$ cat config.mk
export PLATFORM = ihp-sg13g2
export DESIGN_NAME = dbus_peri_router_flat
export DESIGN_NICKNAME = d
export VERILOG_FILES = /design/src/rtl/dbus_peri_router_if.sv /design/src/rtl/dbus_peri_router.sv /design/src/flat_wrapper.sv
export SDC_FILE = /design/constraint.sdc
export NUM_CORES = 1
export LEC_CHECK = 0
export BUFFER_PORTS_ARGS = -buffer_cell sg13g2_buf_2
export CAP_MARGIN = 40
export CORE_ASPECT_RATIO = 1.4
export CORE_MARGIN = 20
export CORE_UTILIZATION = 36
export CTS_BUF_LIST = sg13g2_buf_2 sg13g2_buf_4 sg13g2_buf_8
export DETAILED_ROUTE_END_ITERATION = 8
export PLACE_DENSITY = 0.65
export SLEW_MARGIN = 20
export SYNTH_ARGS = -nofsm -noshare
export SYNTH_HDL_FRONTEND = slang
export SYNTH_SLANG_ARGS = --single-unit
$ cat constraint.sdc
create_clock -name clk -period 3.6 [get_ports clk]
set_clock_uncertainty 0.05 [all_clocks]
set_input_delay 0.54 -clock clk [delete_from_list [all_inputs] [get_ports clk]]
set_output_delay 0.54 -clock clk [all_outputs]
set_load 0.02 [all_outputs]
$ cat src/rtl/dbus_peri_router_if.sv
// rtl/dbus_peri_router_if.sv - Bus types and interface between the core dbus, the router and the peripherals
//
// Purpose: this file holds the request/response struct types and the interface that bundles
// the core-side and peripheral-side signals of dbus_peri_router.
// Port summary (interface members):
//   dbus2router_i      core request (addr, w_data, w_en, byte_en, req)
//   router2dbus_o      response to core (r_data, ack)
//   bus_err_o          error flag, meaningful only while router2dbus_o.ack=1
//   dbus2peri_o        latched request broadcast to all peripherals
//   *_sel_o            one-hot peripheral selects
//   *2router_i         per-peripheral responses
// Modports: slave = router view, master = core/peripheral environment view.

package dbus_peri_router_pkg;
    typedef struct packed {
        logic [31:0] addr;
        logic [31:0] w_data;
        logic        w_en;
        logic [3:0]  byte_en;
        logic        req;
    } type_dbus2peri_s;

    typedef struct packed {
        logic [31:0] r_data;
        logic        ack;
    } type_peri2dbus_s;
endpackage

interface dbus_peri_router_if;
    dbus_peri_router_pkg::type_dbus2peri_s dbus2router_i;
    dbus_peri_router_pkg::type_peri2dbus_s router2dbus_o;
    logic                                  bus_err_o;
    dbus_peri_router_pkg::type_dbus2peri_s dbus2peri_o;
    logic                                  clint_sel_o;
    logic                                  plic_sel_o;
    logic                                  uart_sel_o;
    logic                                  gpio_sel_o;
    dbus_peri_router_pkg::type_peri2dbus_s clint2router_i;
    dbus_peri_router_pkg::type_peri2dbus_s plic2router_i;
    dbus_peri_router_pkg::type_peri2dbus_s uart2router_i;
    dbus_peri_router_pkg::type_peri2dbus_s gpio2router_i;

    modport slave (
        input  dbus2router_i,
        input  clint2router_i, plic2router_i, uart2router_i, gpio2router_i,
        output router2dbus_o, bus_err_o, dbus2peri_o,
        output clint_sel_o, plic_sel_o, uart_sel_o, gpio_sel_o
    );

    modport master (
        output dbus2router_i,
        output clint2router_i, plic2router_i, uart2router_i, gpio2router_i,
        input  router2dbus_o, bus_err_o, dbus2peri_o,
        input  clint_sel_o, plic_sel_o, uart_sel_o, gpio_sel_o
    );
endinterface

$ cat src/rtl/dbus_peri_router.sv
// rtl/dbus_peri_router.sv - Core data bus to CLINT/PLIC/UART/GPIO router with timeout
//
// Purpose: decodes a core dbus request, latches it, forwards it to one peripheral with a
// one-hot select, waits for that peripheral's ack (or a timeout) and returns a single-cycle
// response. Unmapped addresses and timeouts return ERR_DATA with bus_err_o=1.
// Ports:
//   clk   clock
//   rst   synchronous active-high reset
//   bus   dbus_peri_router_if.slave (core request/response, peripheral broadcast,
//         selects and peripheral responses)

module dbus_peri_router
    import dbus_peri_router_pkg::*;
#(
    parameter logic [31:0] CLINT_BASE     = 32'h0200_0000,
    parameter logic [31:0] CLINT_MASK     = 32'hFFFF_0000,
    parameter logic [31:0] PLIC_BASE      = 32'h0C00_0000,
    parameter logic [31:0] PLIC_MASK      = 32'hFC00_0000,
    parameter logic [31:0] UART_BASE      = 32'h9000_0000,
    parameter logic [31:0] UART_MASK      = 32'hFFFF_FF00,
    parameter logic [31:0] GPIO_BASE      = 32'h9000_0100,
    parameter logic [31:0] GPIO_MASK      = 32'hFFFF_FF00,
    parameter int          TIMEOUT_CYCLES = 16,
    parameter logic [31:0] ERR_DATA       = 32'hDEAD_BEEF
) (
    input logic               clk,
    input logic               rst,
    dbus_peri_router_if.slave bus
);

    typedef enum logic [1:0] {S_IDLE, S_REQ, S_RESP} state_t;

    localparam logic [7:0] TO_LAST = 8'(TIMEOUT_CYCLES - 1);

    state_t          r_state;
    state_t          w_state_nxt;
    type_dbus2peri_s r_req;
    logic [3:0]      r_tgt;      // one-hot target: bit0 CLINT, bit1 PLIC, bit2 UART, bit3 GPIO
    logic [7:0]      r_cnt;
    logic [31:0]     r_rdata;
    logic            r_err;

    logic [31:0]     w_addr;
    logic [3:0]      w_dec_tgt;
    logic [3:0]      w_acks;
    logic            w_sel_ack;
    logic [31:0]     w_sel_rdata;
    logic            w_accept;
    logic            w_resp_ok;
    logic            w_resp_err;
    logic            w_in_req;
    logic            w_in_resp;
    type_dbus2peri_s w_peri;
    type_peri2dbus_s w_rsp;

    assign w_addr = bus.dbus2router_i.addr;

    // Priority decode: the earlier region wins if regions ever overlap.
    always_comb begin
        w_dec_tgt = 4'b0000;
        if ((w_addr & CLINT_MASK) == CLINT_BASE)     w_dec_tgt = 4'b0001;
        else if ((w_addr & PLIC_MASK) == PLIC_BASE)  w_dec_tgt = 4'b0010;
        else if ((w_addr & UART_MASK) == UART_BASE)  w_dec_tgt = 4'b0100;
        else if ((w_addr & GPIO_MASK) == GPIO_BASE)  w_dec_tgt = 4'b1000;
    end

    // Only the latched target's ack counts; acks from other peripherals are masked off.
    assign w_acks    = {bus.gpio2router_i.ack, bus.uart2router_i.ack,
                        bus.plic2router_i.ack, bus.clint2router_i.ack};
    assign w_sel_ack = |(r_tgt & w_acks);

    always_comb begin
        w_sel_rdata = '0;
        if (r_tgt[0])      w_sel_rdata = bus.clint2router_i.r_data;
        else if (r_tgt[1]) w_sel_rdata = bus.plic2router_i.r_data;
        else if (r_tgt[2]) w_sel_rdata = bus.uart2router_i.r_data;
        else if (r_tgt[3]) w_sel_rdata = bus.gpio2router_i.r_data;
    end

    always_comb begin
        w_state_nxt = r_state;
        w_accept    = 1'b0;
        w_resp_ok   = 1'b0;
        w_resp_err  = 1'b0;
        case (r_state)
            S_IDLE: begin
                if (bus.dbus2router_i.req) begin
                    w_accept    = 1'b1;
                    w_resp_err  = ~|w_dec_tgt;
                    w_state_nxt = (|w_dec_tgt) ? S_REQ : S_RESP;
                end
            end
            S_REQ: begin
                // Ack is checked first so an ack in the last allowed cycle still succeeds.
                if (w_sel_ack) begin
                    w_resp_ok   = 1'b1;
                    w_state_nxt = S_RESP;
                end else if (r_cnt == TO_LAST) begin
                    w_resp_err  = 1'b1;
                    w_state_nxt = S_RESP;
                end
            end
            S_RESP:  w_state_nxt = S_IDLE;
            default: w_state_nxt = S_IDLE;
        endcase
    end

    always_ff @(posedge clk) begin
        if (rst) begin
            r_state <= S_IDLE;
            r_req   <= '0;
            r_tgt   <= '0;
            r_cnt   <= '0;
            r_rdata <= '0;
            r_err   <= 1'b0;
        end else begin
            r_state <= w_state_nxt;
            if (w_accept) begin
                r_req <= bus.dbus2router_i;
                r_tgt <= w_dec_tgt;
                r_cnt <= '0;
            end else if (r_state == S_REQ) begin
                r_cnt <= r_cnt + 8'd1;
            end
            if (w_resp_ok) begin
                r_rdata <= w_sel_rdata;
                r_err   <= 1'b0;
            end else if (w_resp_err) begin
                r_rdata <= ERR_DATA;
                r_err   <= 1'b1;
            end
        end
    end

    assign w_in_req  = (r_state == S_REQ);
    assign w_in_resp = (r_state == S_RESP);

    // The broadcast bus always shows the latched fields; only req is gated by state.
    always_comb begin
        w_peri     = r_req;
        w_peri.req = w_in_req;
    end

    always_comb begin
        w_rsp.ack    = w_in_resp;
        w_rsp.r_data = w_in_resp ? r_rdata : '0;
    end

    assign bus.dbus2peri_o   = w_peri;
    assign bus.router2dbus_o = w_rsp;
    assign bus.bus_err_o     = w_in_resp & r_err;
    assign bus.clint_sel_o   = w_in_req & r_tgt[0];
    assign bus.plic_sel_o    = w_in_req & r_tgt[1];
    assign bus.uart_sel_o    = w_in_req & r_tgt[2];
    assign bus.gpio_sel_o    = w_in_req & r_tgt[3];

endmodule

$ cat src/flat_wrapper.sv
// flat-port wrapper written by rule: the top's interface ports become plain ports
module dbus_peri_router_flat import dbus_peri_router_pkg::*;
#(
    parameter logic [31:0] CLINT_BASE     = 32'h0200_0000,
    parameter logic [31:0] CLINT_MASK     = 32'hFFFF_0000,
    parameter logic [31:0] PLIC_BASE      = 32'h0C00_0000,
    parameter logic [31:0] PLIC_MASK      = 32'hFC00_0000,
    parameter logic [31:0] UART_BASE      = 32'h9000_0000,
    parameter logic [31:0] UART_MASK      = 32'hFFFF_FF00,
    parameter logic [31:0] GPIO_BASE      = 32'h9000_0100,
    parameter logic [31:0] GPIO_MASK      = 32'hFFFF_FF00,
    parameter int          TIMEOUT_CYCLES = 16,
    parameter logic [31:0] ERR_DATA       = 32'hDEAD_BEEF
)
  (clk, rst, bus_dbus2router_i, bus_clint2router_i, bus_plic2router_i, bus_uart2router_i, bus_gpio2router_i, bus_router2dbus_o, bus_bus_err_o, bus_dbus2peri_o, bus_clint_sel_o, bus_plic_sel_o, bus_uart_sel_o, bus_gpio_sel_o);
  dbus_peri_router_if bus_i ();
  input logic clk;
  input logic rst;
  input wire logic [$bits(bus_i.dbus2router_i)-1:0] bus_dbus2router_i;
  input wire logic [$bits(bus_i.clint2router_i)-1:0] bus_clint2router_i;
  input wire logic [$bits(bus_i.plic2router_i)-1:0] bus_plic2router_i;
  input wire logic [$bits(bus_i.uart2router_i)-1:0] bus_uart2router_i;
  input wire logic [$bits(bus_i.gpio2router_i)-1:0] bus_gpio2router_i;
  output wire logic [$bits(bus_i.router2dbus_o)-1:0] bus_router2dbus_o;
  output wire logic [$bits(bus_i.bus_err_o)-1:0] bus_bus_err_o;
  output wire logic [$bits(bus_i.dbus2peri_o)-1:0] bus_dbus2peri_o;
  output wire logic [$bits(bus_i.clint_sel_o)-1:0] bus_clint_sel_o;
  output wire logic [$bits(bus_i.plic_sel_o)-1:0] bus_plic_sel_o;
  output wire logic [$bits(bus_i.uart_sel_o)-1:0] bus_uart_sel_o;
  output wire logic [$bits(bus_i.gpio_sel_o)-1:0] bus_gpio_sel_o;
  assign bus_i.dbus2router_i = bus_dbus2router_i;
  assign bus_i.clint2router_i = bus_clint2router_i;
  assign bus_i.plic2router_i = bus_plic2router_i;
  assign bus_i.uart2router_i = bus_uart2router_i;
  assign bus_i.gpio2router_i = bus_gpio2router_i;
  assign bus_router2dbus_o = bus_i.router2dbus_o;
  assign bus_bus_err_o = bus_i.bus_err_o;
  assign bus_dbus2peri_o = bus_i.dbus2peri_o;
  assign bus_clint_sel_o = bus_i.clint_sel_o;
  assign bus_plic_sel_o = bus_i.plic_sel_o;
  assign bus_uart_sel_o = bus_i.uart_sel_o;
  assign bus_gpio_sel_o = bus_i.gpio_sel_o;
  dbus_peri_router #(.CLINT_BASE(CLINT_BASE), .CLINT_MASK(CLINT_MASK), .PLIC_BASE(PLIC_BASE), .PLIC_MASK(PLIC_MASK), .UART_BASE(UART_BASE), .UART_MASK(UART_MASK), .GPIO_BASE(GPIO_BASE), .GPIO_MASK(GPIO_MASK), .TIMEOUT_CYCLES(TIMEOUT_CYCLES), .ERR_DATA(ERR_DATA)) u_core (.clk(clk), .rst(rst), .bus(bus_i));
endmodule
==> results of run 1 <==
-- per-layer routing --
| metal | up-vias | global-route usage | share of wire |
|---|---|---|---|
| Metal5 | - | 0 | 0 |
| Metal4 | 0 | 0.000761 | 0.010 |
| Metal3 | 71 | 0.141 | 0.46 |
| Metal2 | 2854 | 0.215 | 0.53 |
| Metal1 | 3428 | - | - |
-- critical path, cell delays in order, from the launching register on --
cell and delay, ns:
dfrbpq_1 0.21, nor2b_1 0.34, buf_1 0.21, buf_1 0.18
and2_1 0.12, buf_2 0.11
-- layout by cell type (no fill, tap or decap) --
cell and count:
a21o_1 2, a21oi_1 98, a221oi_1 59, a22oi_1 3, and2_1 49, and3_1 2, and4_1 1, and4_2 3
buf_1 84, buf_2 311, buf_8 49, dfrbpq_1 116, inv_1 38, inv_2 1, nand2_1 146, nand2b_1 1
nand2b_2 1, nand3_1 2, nand4_1 11, nor2_1 7, nor2b_1 35, nor2b_2 1, nor3_1 42, nor4_1 4
nor4_2 3, o21ai_1 16, tiehi 116, xnor2_1 3, xor2_1 5
-- cells by family after synthesis --
kind of cell	Yosys count
other	1
AOI/OAI and AO/OA	178
xor gates and xnor gates	8
and+or+nand+nor	308
DFF	116
buffers and inverters	95
-- metrics by stage --
step | std cells | cell area, um2 | util | setup slack [ns]
after floorplan | 821 | 12000 | - | 1.96
after global placement | 1148 | 14800 | 0.489 | 1.38
after detailed placement | 1148 | 14800 | 0.489 | 1.36
after CTS | 1209 | 16000 | 0.529 | 1.51
after global routing | 1209 | 16000 | 0.529 | 1.40
final | 1209 | 16000 | 0.529 | 1.54
-- flip-flops by register name (all words and copies together) (netlist names) --
name,count
u_core.bus.dbus2peri_o,69
u_core.r_err,1
u_core.r_state,2
u_core.r_tgt,4
u_core.r_rdata,32
u_core.r_cnt,8
-- power by group through the flow --
stage | Clock [mW] | Combinational, mW | Sequential (mW)
floorplan | 0 | 0.109 | 1.87
global placement | 0 | 0.272 | 1.85
detailed placement | 0 | 0.274 | 1.85
CTS | 1.49 | 0.275 | 1.84
global route | 1.56 | 0.303 | 1.85
finish | 1.46 | 0.274 | 1.84
-- path summary, 6_finish.rpt --
kind	endpoint	slack (ns)	depth (start not counted)
worst max-delay path	bus_router2dbus_o[4]	1.54	5
worst min-delay path	u_core.bus.dbus2peri_o[22]	0.24	2
worst max register to register	u_core.r_rdata[2]	1.84	8
worst min register to register	u_core.bus.dbus2peri_o[22]	0.24	2
-- final cells by class --
class / count / area [um2]
Tie cell: 116 / 842
Sequential cell: 116 / 5680
Inverter: 27 / 149
Clock buffer: 49 / 1160
Clock inverter: 12 / 65.3
Fill cell: 1824 / 14300
Multi-Input combinational cell: 494 / 4690
Timing Repair Buffer: 395 / 3430
==> flow_summary.yaml, run 1 <==
synth:
  ys_ff_latch: 116
  ys_top_cells_by_area: "dfrbpq_1 51%, nand2_1 9.5%, a21oi_1 8.0%"
  synth_xor_area_frac: 0.0104
  synth-simple-area-share: 0.235
  ys.warnings.count: 1
  synth_top_area_cell: "dfrbpq_1"
  synthMuxAreaShare: 0
  netlist_area_um2: 11200
  yosysMostFrequentCell: "nand2_1"
  yosysSeqAreaShare: 0.509
  synth_comb_area_leader: "simple AND/OR/NAND/NOR gates"
  syn_avg_cell_area_um2: 15.8
  synth_compound_area_frac: 0.175
  ys_types: 31
  synth_flop_cell: "dfrbpq_1"
  yosysTopAreaCellShare: 0.509
  synth_common_cells: "146 x nand2_1, 116 x dfrbpq_1, 98 x a21oi_1, 60 x buf_1, 59 x a221oi_1"
  netlist_instances: 706
die:
  fp.dieH_um: 248
  rows: 54
  die_w_um: 189
  num_io_pins: 312
  die_area_um2: 46900
  nWellTaps: 0
  core-area_um2: 30300
  floorplan.initialDensity: 0.369
drt:
  dr.pass1.iters: 4
  drtAntennaViolNets: 0
  wl_metal4_um: 317
  vias: 6353
  wl_metal2_um: 16600
  post_drt_wl_per_cell_um: 25.8
  dr.first_iter.drc_count: 253
  vias_per_cell: 5.25
  wl_metal3_um: 14300
  drc: 0
  wirelength_um: 31100
pwr:
  p_leak_nw: 970
  peakVddDrop_mv: 6.16
  power.total_mw: 3.58
  internal_power_mw: 2.95
  comb_power_share: 0.077
  power_density_nw_per_um2: 223
  clockPowerShare: 0.409
  seqPwrFrac: 0.514
  p_switching_mw: 0.632
  swShare: 0.177
status:
  violations: "max-fanout violations"
  status: "complete, but fails checks"
sta:
  fin_crit_sh: 0.572
  rsz0062_at_grt: "no"
  max-slew-margin-rel: 0.835
  tightest_slew_ns: 0.413
  drv_fanout: 1
  hold_ws_ns: 0.242
  period_needed_ns: 2.06
  hold_viol: 0
  fmax_mhz: 486
  setup_tns_ns: 0
  setup_viol: 0
  drv_slew: 0
worst_setup_path:
  cp_max_fo: 8
  startpoint: "u_core.r_state[1]"
  critical_path.reg2reg.startpoint: "u_core.r_tgt[2]"
  startpoint_type: "flip-flop"
  arrival_ns: 1.47
  criticalPathCategory: "flip-flop to output pin"
  endpoint_kind: "output pin"
  critPathRequiredTime_ns: 3.01
cts:
  cts_root_buffer: "buf_8"
  cts_resized: 0
  tritoncts: "done"
  cts_setup_buffers: 0
  clk_latency_ns: 0.29
  htreeDepth: 5
  cts_buffers: 49
  clkTransAtPathRegs_ns: 0.02
  hold_buffers: 0
  clk_path_buf_depth: 3
  clock_sinks: 116
grt:
  grt_pass1_vias: 6590
  antenna_found_initial: 0
  grt_pass1_wl_um: 46400
  grt_use_total: 0.0871
  overflow: 0
  grt_max_degree: 17
cells_and_area:
  syn_to_final_growth_pct: 43.4
  layout-drive-gt1-share: 0.305
  n_antenna_cell: 0
  fin_nets: 1403
flow_run:
  maxCapViolCount: 0
placed_design:
  place.gp.congestion: 0.592
  dpl.hpwl_um: 26100
  io_buffers: 311
hold_path:
  min-delay-start: "u_core.bus.dbus2peri_o[22]"
  hold_class: "flip-flop to flip-flop"
Power figures use the tool's default switching activity.
==> run 2: changes to the inputs <==
Clock period 3.6 ns to 2.2 ns, I/O delays scaled along.
==> flow_summary.yaml, run 2 (synthesis gave the netlist of run 1 again) <==
worst_setup_path:
  cp_max_fo: 8
  cpPeakStageDelay_ns: 0.20
  r2r-end: "u_core.r_rdata[26]"
  critical_path.reg2reg.startpoint: "u_core.r_tgt[2]"
  crit_slowest_cell: "dfrbpq_1"
  startpoint: "u_core.r_state[1]"
  cp_cell_sequence: "nor2b_1, buf_1, buf_1, and2_1, buf_2"
  criticalPathCategory: "flip-flop to output pin"
  critical_path_buf_inv_count: 3
  path_depth: 5
  arrival_ns: 1.29
  r2r_cells: 6
  reg2reg_slack_ns: 0.59
  startpoint_type: "flip-flop"
  critPathRequiredTime_ns: 1.82
  endpoint: "bus_router2dbus_o[7]"
  crit_top_cell: "buf_1"
  crit_family: "buffers and inverters"
  endpoint_kind: "output pin"
die:
  die_area_um2: 46900
  floorplan.initialDensity: 0.369
  core-area_um2: 30300
  fp.dieH_um: 248
  rows: 54
  die_w_um: 189
  num_io_pins: 312
  nWellTaps: 0
grt:
  use_metal2: 0.218
  grt_use_metal4: 0.000761
  overflow: 0
  grt_use_total: 0.0876
  antenna_found_initial: 0
  grt_pass1_vias: 6621
  top_usage_layer: "Metal2"
  grtUsagemetal3: 0.140
  grt_pass1_wl_um: 46900
  grt_max_degree: 17
status:
  violations: "max-fanout violations"
  status: "complete, but fails checks"
cells_and_area:
  n_antenna_cell: 0
  largest_reg_flops: 69
  final_cell_mix: "318 x buf_2, 146 x nand2_1, 116 x dfrbpq_1, 116 x tiehi, 98 x a21oi_1"
  layout_commonest_cell: "buf_2"
  fin_util: 0.530
  fin_nets: 1406
  syn_to_final_growth_pct: 43.7
  layout-drive-gt1-share: 0.310
cts:
  cts_setup_buffers: 0
  cts_buffers: 49
  hold_buffers: 0
  cts_resized: 0
  clkTransAtPathRegs_ns: 0.03
  cts_root_buffer: "buf_8"
  clock_sinks: 116
  htreeDepth: 5
  tritoncts: "done"
  clk_latency_ns: 0.29
  clk_path_buf_depth: 3
sta:
  hold_viol: 0
  max-slew-margin-rel: 0.840
  fmax_mhz: 598
  drv_fanout: 1
  fin_crit_sh: 0.760
  tightest_slew_ns: 0.402
  hold_ws_ns: 0.157
  period_needed_ns: 1.67
  rsz0062_at_grt: "no"
  setup_tns_ns: 0
  drv_slew: 0
  setup_viol: 0
placed_design:
  place.gp.congestion: 0.588
  io_buffers: 311
  dpl.hpwl_um: 26100
drt:
  vias_per_cell: 5.25
  drc: 0
  dr.pass1.iters: 4
  post_drt_wl_per_cell_um: 25.6
  dr.first_iter.drc_count: 266
  drtAntennaViolNets: 0
  wirelength_um: 31000
  vias: 6360
pwr:
  peakVddDrop_mv: 6.99
  p_leak_nw: 970
  power.total_mw: 5.86
  power_density_nw_per_um2: 365
flow_run:
  maxCapViolCount: 0
hold_path:
  hold_class: "primary input to flip-flop"
run 2: where the power goes:
part	total [mW]	switching [mW]	internal, mW
registers	3.01	0.0316	2.98
clock network	2.39	0.751	1.64
logic	0.451	0.252	0.199
run 2: routing by layer:
| metal | up-vias | routed length [um] |
|---|---|---|
| Metal1 | 3435 | - |
| Metal2 | 2830 | 16300 |
| Metal3 | 95 | 14100 |
| Metal4 | 0 | 662 |
| Metal5 | - | 0 |
run 2: worst reg2reg max path, delay by kind of cell, from the launching register on:
family,cells,stage delay (ns)
and+or+nand+nor,1,0.16
DFF,1,0.23
AOI/OAI and AO/OA,3,0.63
buffers and inverters,2,0.41
run 2: final cells by class:
cell class	count	area, um2
Clock buffer	49	1160
Clock inverter	12	65.3
Fill cell	1799	14200
Inverter	27	149
Multi-Input combinational cell	494	4690
Sequential cell	116	5680
Tie cell	116	842
Timing Repair Buffer	398	3470
run 2: worst min path at each step:
stage	depth (start not counted)	to	slack (ns)	from
2_1_floorplan	1	u_core.r_state[1]	0.21	u_core.r_state[1]
3_3_place_gp	1	u_core.r_state[1]	0.22	u_core.r_state[1]
3_5_place_dp	1	u_core.r_state[1]	0.23	u_core.r_state[1]
4_1_cts	3	u_core.bus.dbus2peri_o[7]	0.14	bus_dbus2router_i[7]
5_1_grt	3	u_core.bus.dbus2peri_o[8]	0.13	bus_dbus2router_i[8]
6_report	3	u_core.bus.dbus2peri_o[17]	0.16	bus_dbus2router_i[17]
run 2: stage by stage:
step / std cells / setup WS (ns) / cell area [um2]
after global routing: 1212 / 0.367 / 16100
after global placement: 1151 / 0.313 / 14800
after CTS: 1212 / 0.475 / 16100
after floorplan: 821 / 0.767 / 12000
final: 1212 / 0.528 / 16100
after detailed placement: 1151 / 0.277 / 14800
==> run 3: changes to the inputs <==
Clock period 2.2 ns to 1.6 ns, I/O delays scaled along.
==> flow_summary.yaml, run 3 (synthesis gave the netlist of run 1 again) <==
cells_and_area:
  final_cell_mix: "323 x buf_2, 146 x nand2_1, 116 x dfrbpq_1, 116 x tiehi, 98 x a21oi_1"
  layout-drive-gt1-share: 0.314
  regArea_um2: 5680
  n_antenna_cell: 0
  fin_nets: 1423
  largest_reg_flops: 69
  syn_to_final_growth_pct: 45.5
  fillers: 1816
  instances_no_fill: 1229
  multi_input_area_um2: 4690
  layout_commonest_cell: "buf_2"
pwr:
  power_density_nw_per_um2: 497
  power.total_mw: 8.07
  p_leak_nw: 958
  peakVddDrop_mv: 7.52
worst_setup_path:
  criticalPathCategory: "flip-flop to output pin"
  r2r-end: "u_core.r_rdata[13]"
  arrival_ns: 1.14
  r2r_cells: 6
  critical_path.reg2reg.startpoint: "u_core.r_tgt[2]"
  reg2reg_slack_ns: 0.26
  cpPeakStageDelay_ns: 0.19
  critPathRequiredTime_ns: 1.31
  startpoint_type: "flip-flop"
  cp_max_fo: 6
  crit_slowest_cell: "dfrbpq_1"
  cp_cell_sequence: "nand2b_2, inv_2, buf_1, and2_1, buf_2"
  endpoint_kind: "output pin"
hold_path:
  min_path_cells: 3
  hold_class: "primary input to flip-flop"
  min-delay-start: "bus_dbus2router_i[9]"
  whs_endpoint: "u_core.bus.dbus2peri_o[9]"
cts:
  tritoncts: "done"
  clk_latency_ns: 0.29
  cts_root_buffer: "buf_8"
  cts_buffers: 49
  clkTransAtPathRegs_ns: 0.02
  clk_path_buf_depth: 3
  htreeDepth: 5
  clock_sinks: 116
placed_design:
  io_buffers: 311
  dpl.hpwl_um: 26400
  place.gp.congestion: 0.582
  numPlacedInstances: 1168
sta:
  hold_ws_ns: 0.0651
  hold_viol: 0
  fmax_mhz: 700
  setup_viol: 0
  drv_fanout: 1
  drv_slew: 0
  period_needed_ns: 1.43
  max-slew-margin-rel: 0.875
  rsz0062_at_grt: "no"
  fin_crit_sh: 0.892
  tightest_slew_ns: 0.314
grt:
  overflow: 0
  grt_use_total: 0.0884
  antenna_found_initial: 0
  grt_pass1_vias: 6589
  grt_max_degree: 17
  grt_pass1_wl_um: 46900
die:
  die_w_um: 189
  num_io_pins: 312
  rows: 54
  die_area_um2: 46900
  fp.dieH_um: 248
  nWellTaps: 0
  floorplan.initialDensity: 0.369
  core-area_um2: 30300
drt:
  drtAntennaViolNets: 0
  dr.pass1.iters: 4
  drc: 0
  post_drt_wl_per_cell_um: 25.7
  dr.first_iter.drc_count: 277
  vias_per_cell: 5.21
  vias: 6400
  wirelength_um: 31500
flow_run:
  maxCapViolCount: 0
status:
  status: "complete, but fails checks"
  violations: "max-fanout violations"
run 3: metrics by stage:
step | instance area, um2 | utilization | setup WS (ns) | setup TNS [ns]
final | 16300 | 0.537 | 0.172 | 0
after global routing | 16300 | 0.537 | 0.0343 | 0
after CTS | 16300 | 0.537 | 0.139 | 0
after detailed placement | 15000 | 0.496 | -0.0491 | -0.297
after global placement | 15000 | 0.496 | -0.0358 | -0.278
after floorplan | 12000 | - | 0.257 | 0
run 3: what timing repair did:
action / CTS / global route
setup buffers: 0 / 0
endpoints found under the setup margin: 7 / 0
gates resized for setup: 1 / 0
hold buffers: 0 / 0
run 3: how the worst max path moves through the flow:
stage	start	endpoint	slack, ns
after CTS	u_core.r_state[1]	bus_uart_sel_o	0.14
after global routing	u_core.r_state[1]	bus_uart_sel_o	0.03
after floorplan	bus_dbus2router_i[47]	u_core.r_rdata[10]	0.26
after detailed placement	bus_dbus2router_i[47]	u_core.r_rdata[11]	-0.05
after global placement	bus_dbus2router_i[47]	u_core.r_rdata[11]	-0.04
final	u_core.r_state[1]	bus_uart_sel_o	0.17
run 3: layout make-up:
cell class | instances | share of cell area
Inverter | 27 | 0.00915
Clock buffer | 49 | 0.0711
Clock inverter | 12 | 0.00402
Multi-Input combinational cell | 494 | 0.289
Tie cell | 116 | 0.0518
Sequential cell | 116 | 0.350
Timing Repair Buffer | 415 | 0.225
run 3: worst max-delay path: cells and delay by family (launching register included):
family                 cells  cell delay, ns
AND/OR/NAND/NOR            2            0.27
flip-flops                 1            0.19
buffers and inverters      3            0.39
run 3: metal layers:
layer / vias up / wire (um) / track usage
Metal2: 2834 / 16700 / 0.220
Metal5: - / 0 / 0
Metal3: 89 / 14300 / 0.141
Metal4: 0 / 624 / 0.00200
Metal1: 3477 / - / -
run 3: power breakdown:
group | internal (mW) | total (mW) | switching (mW)
Clock | 2.26 | 3.29 | 1.03
Combinational | 0.289 | 0.641 | 0.352
Sequential | 4.10 | 4.14 | 0.0430
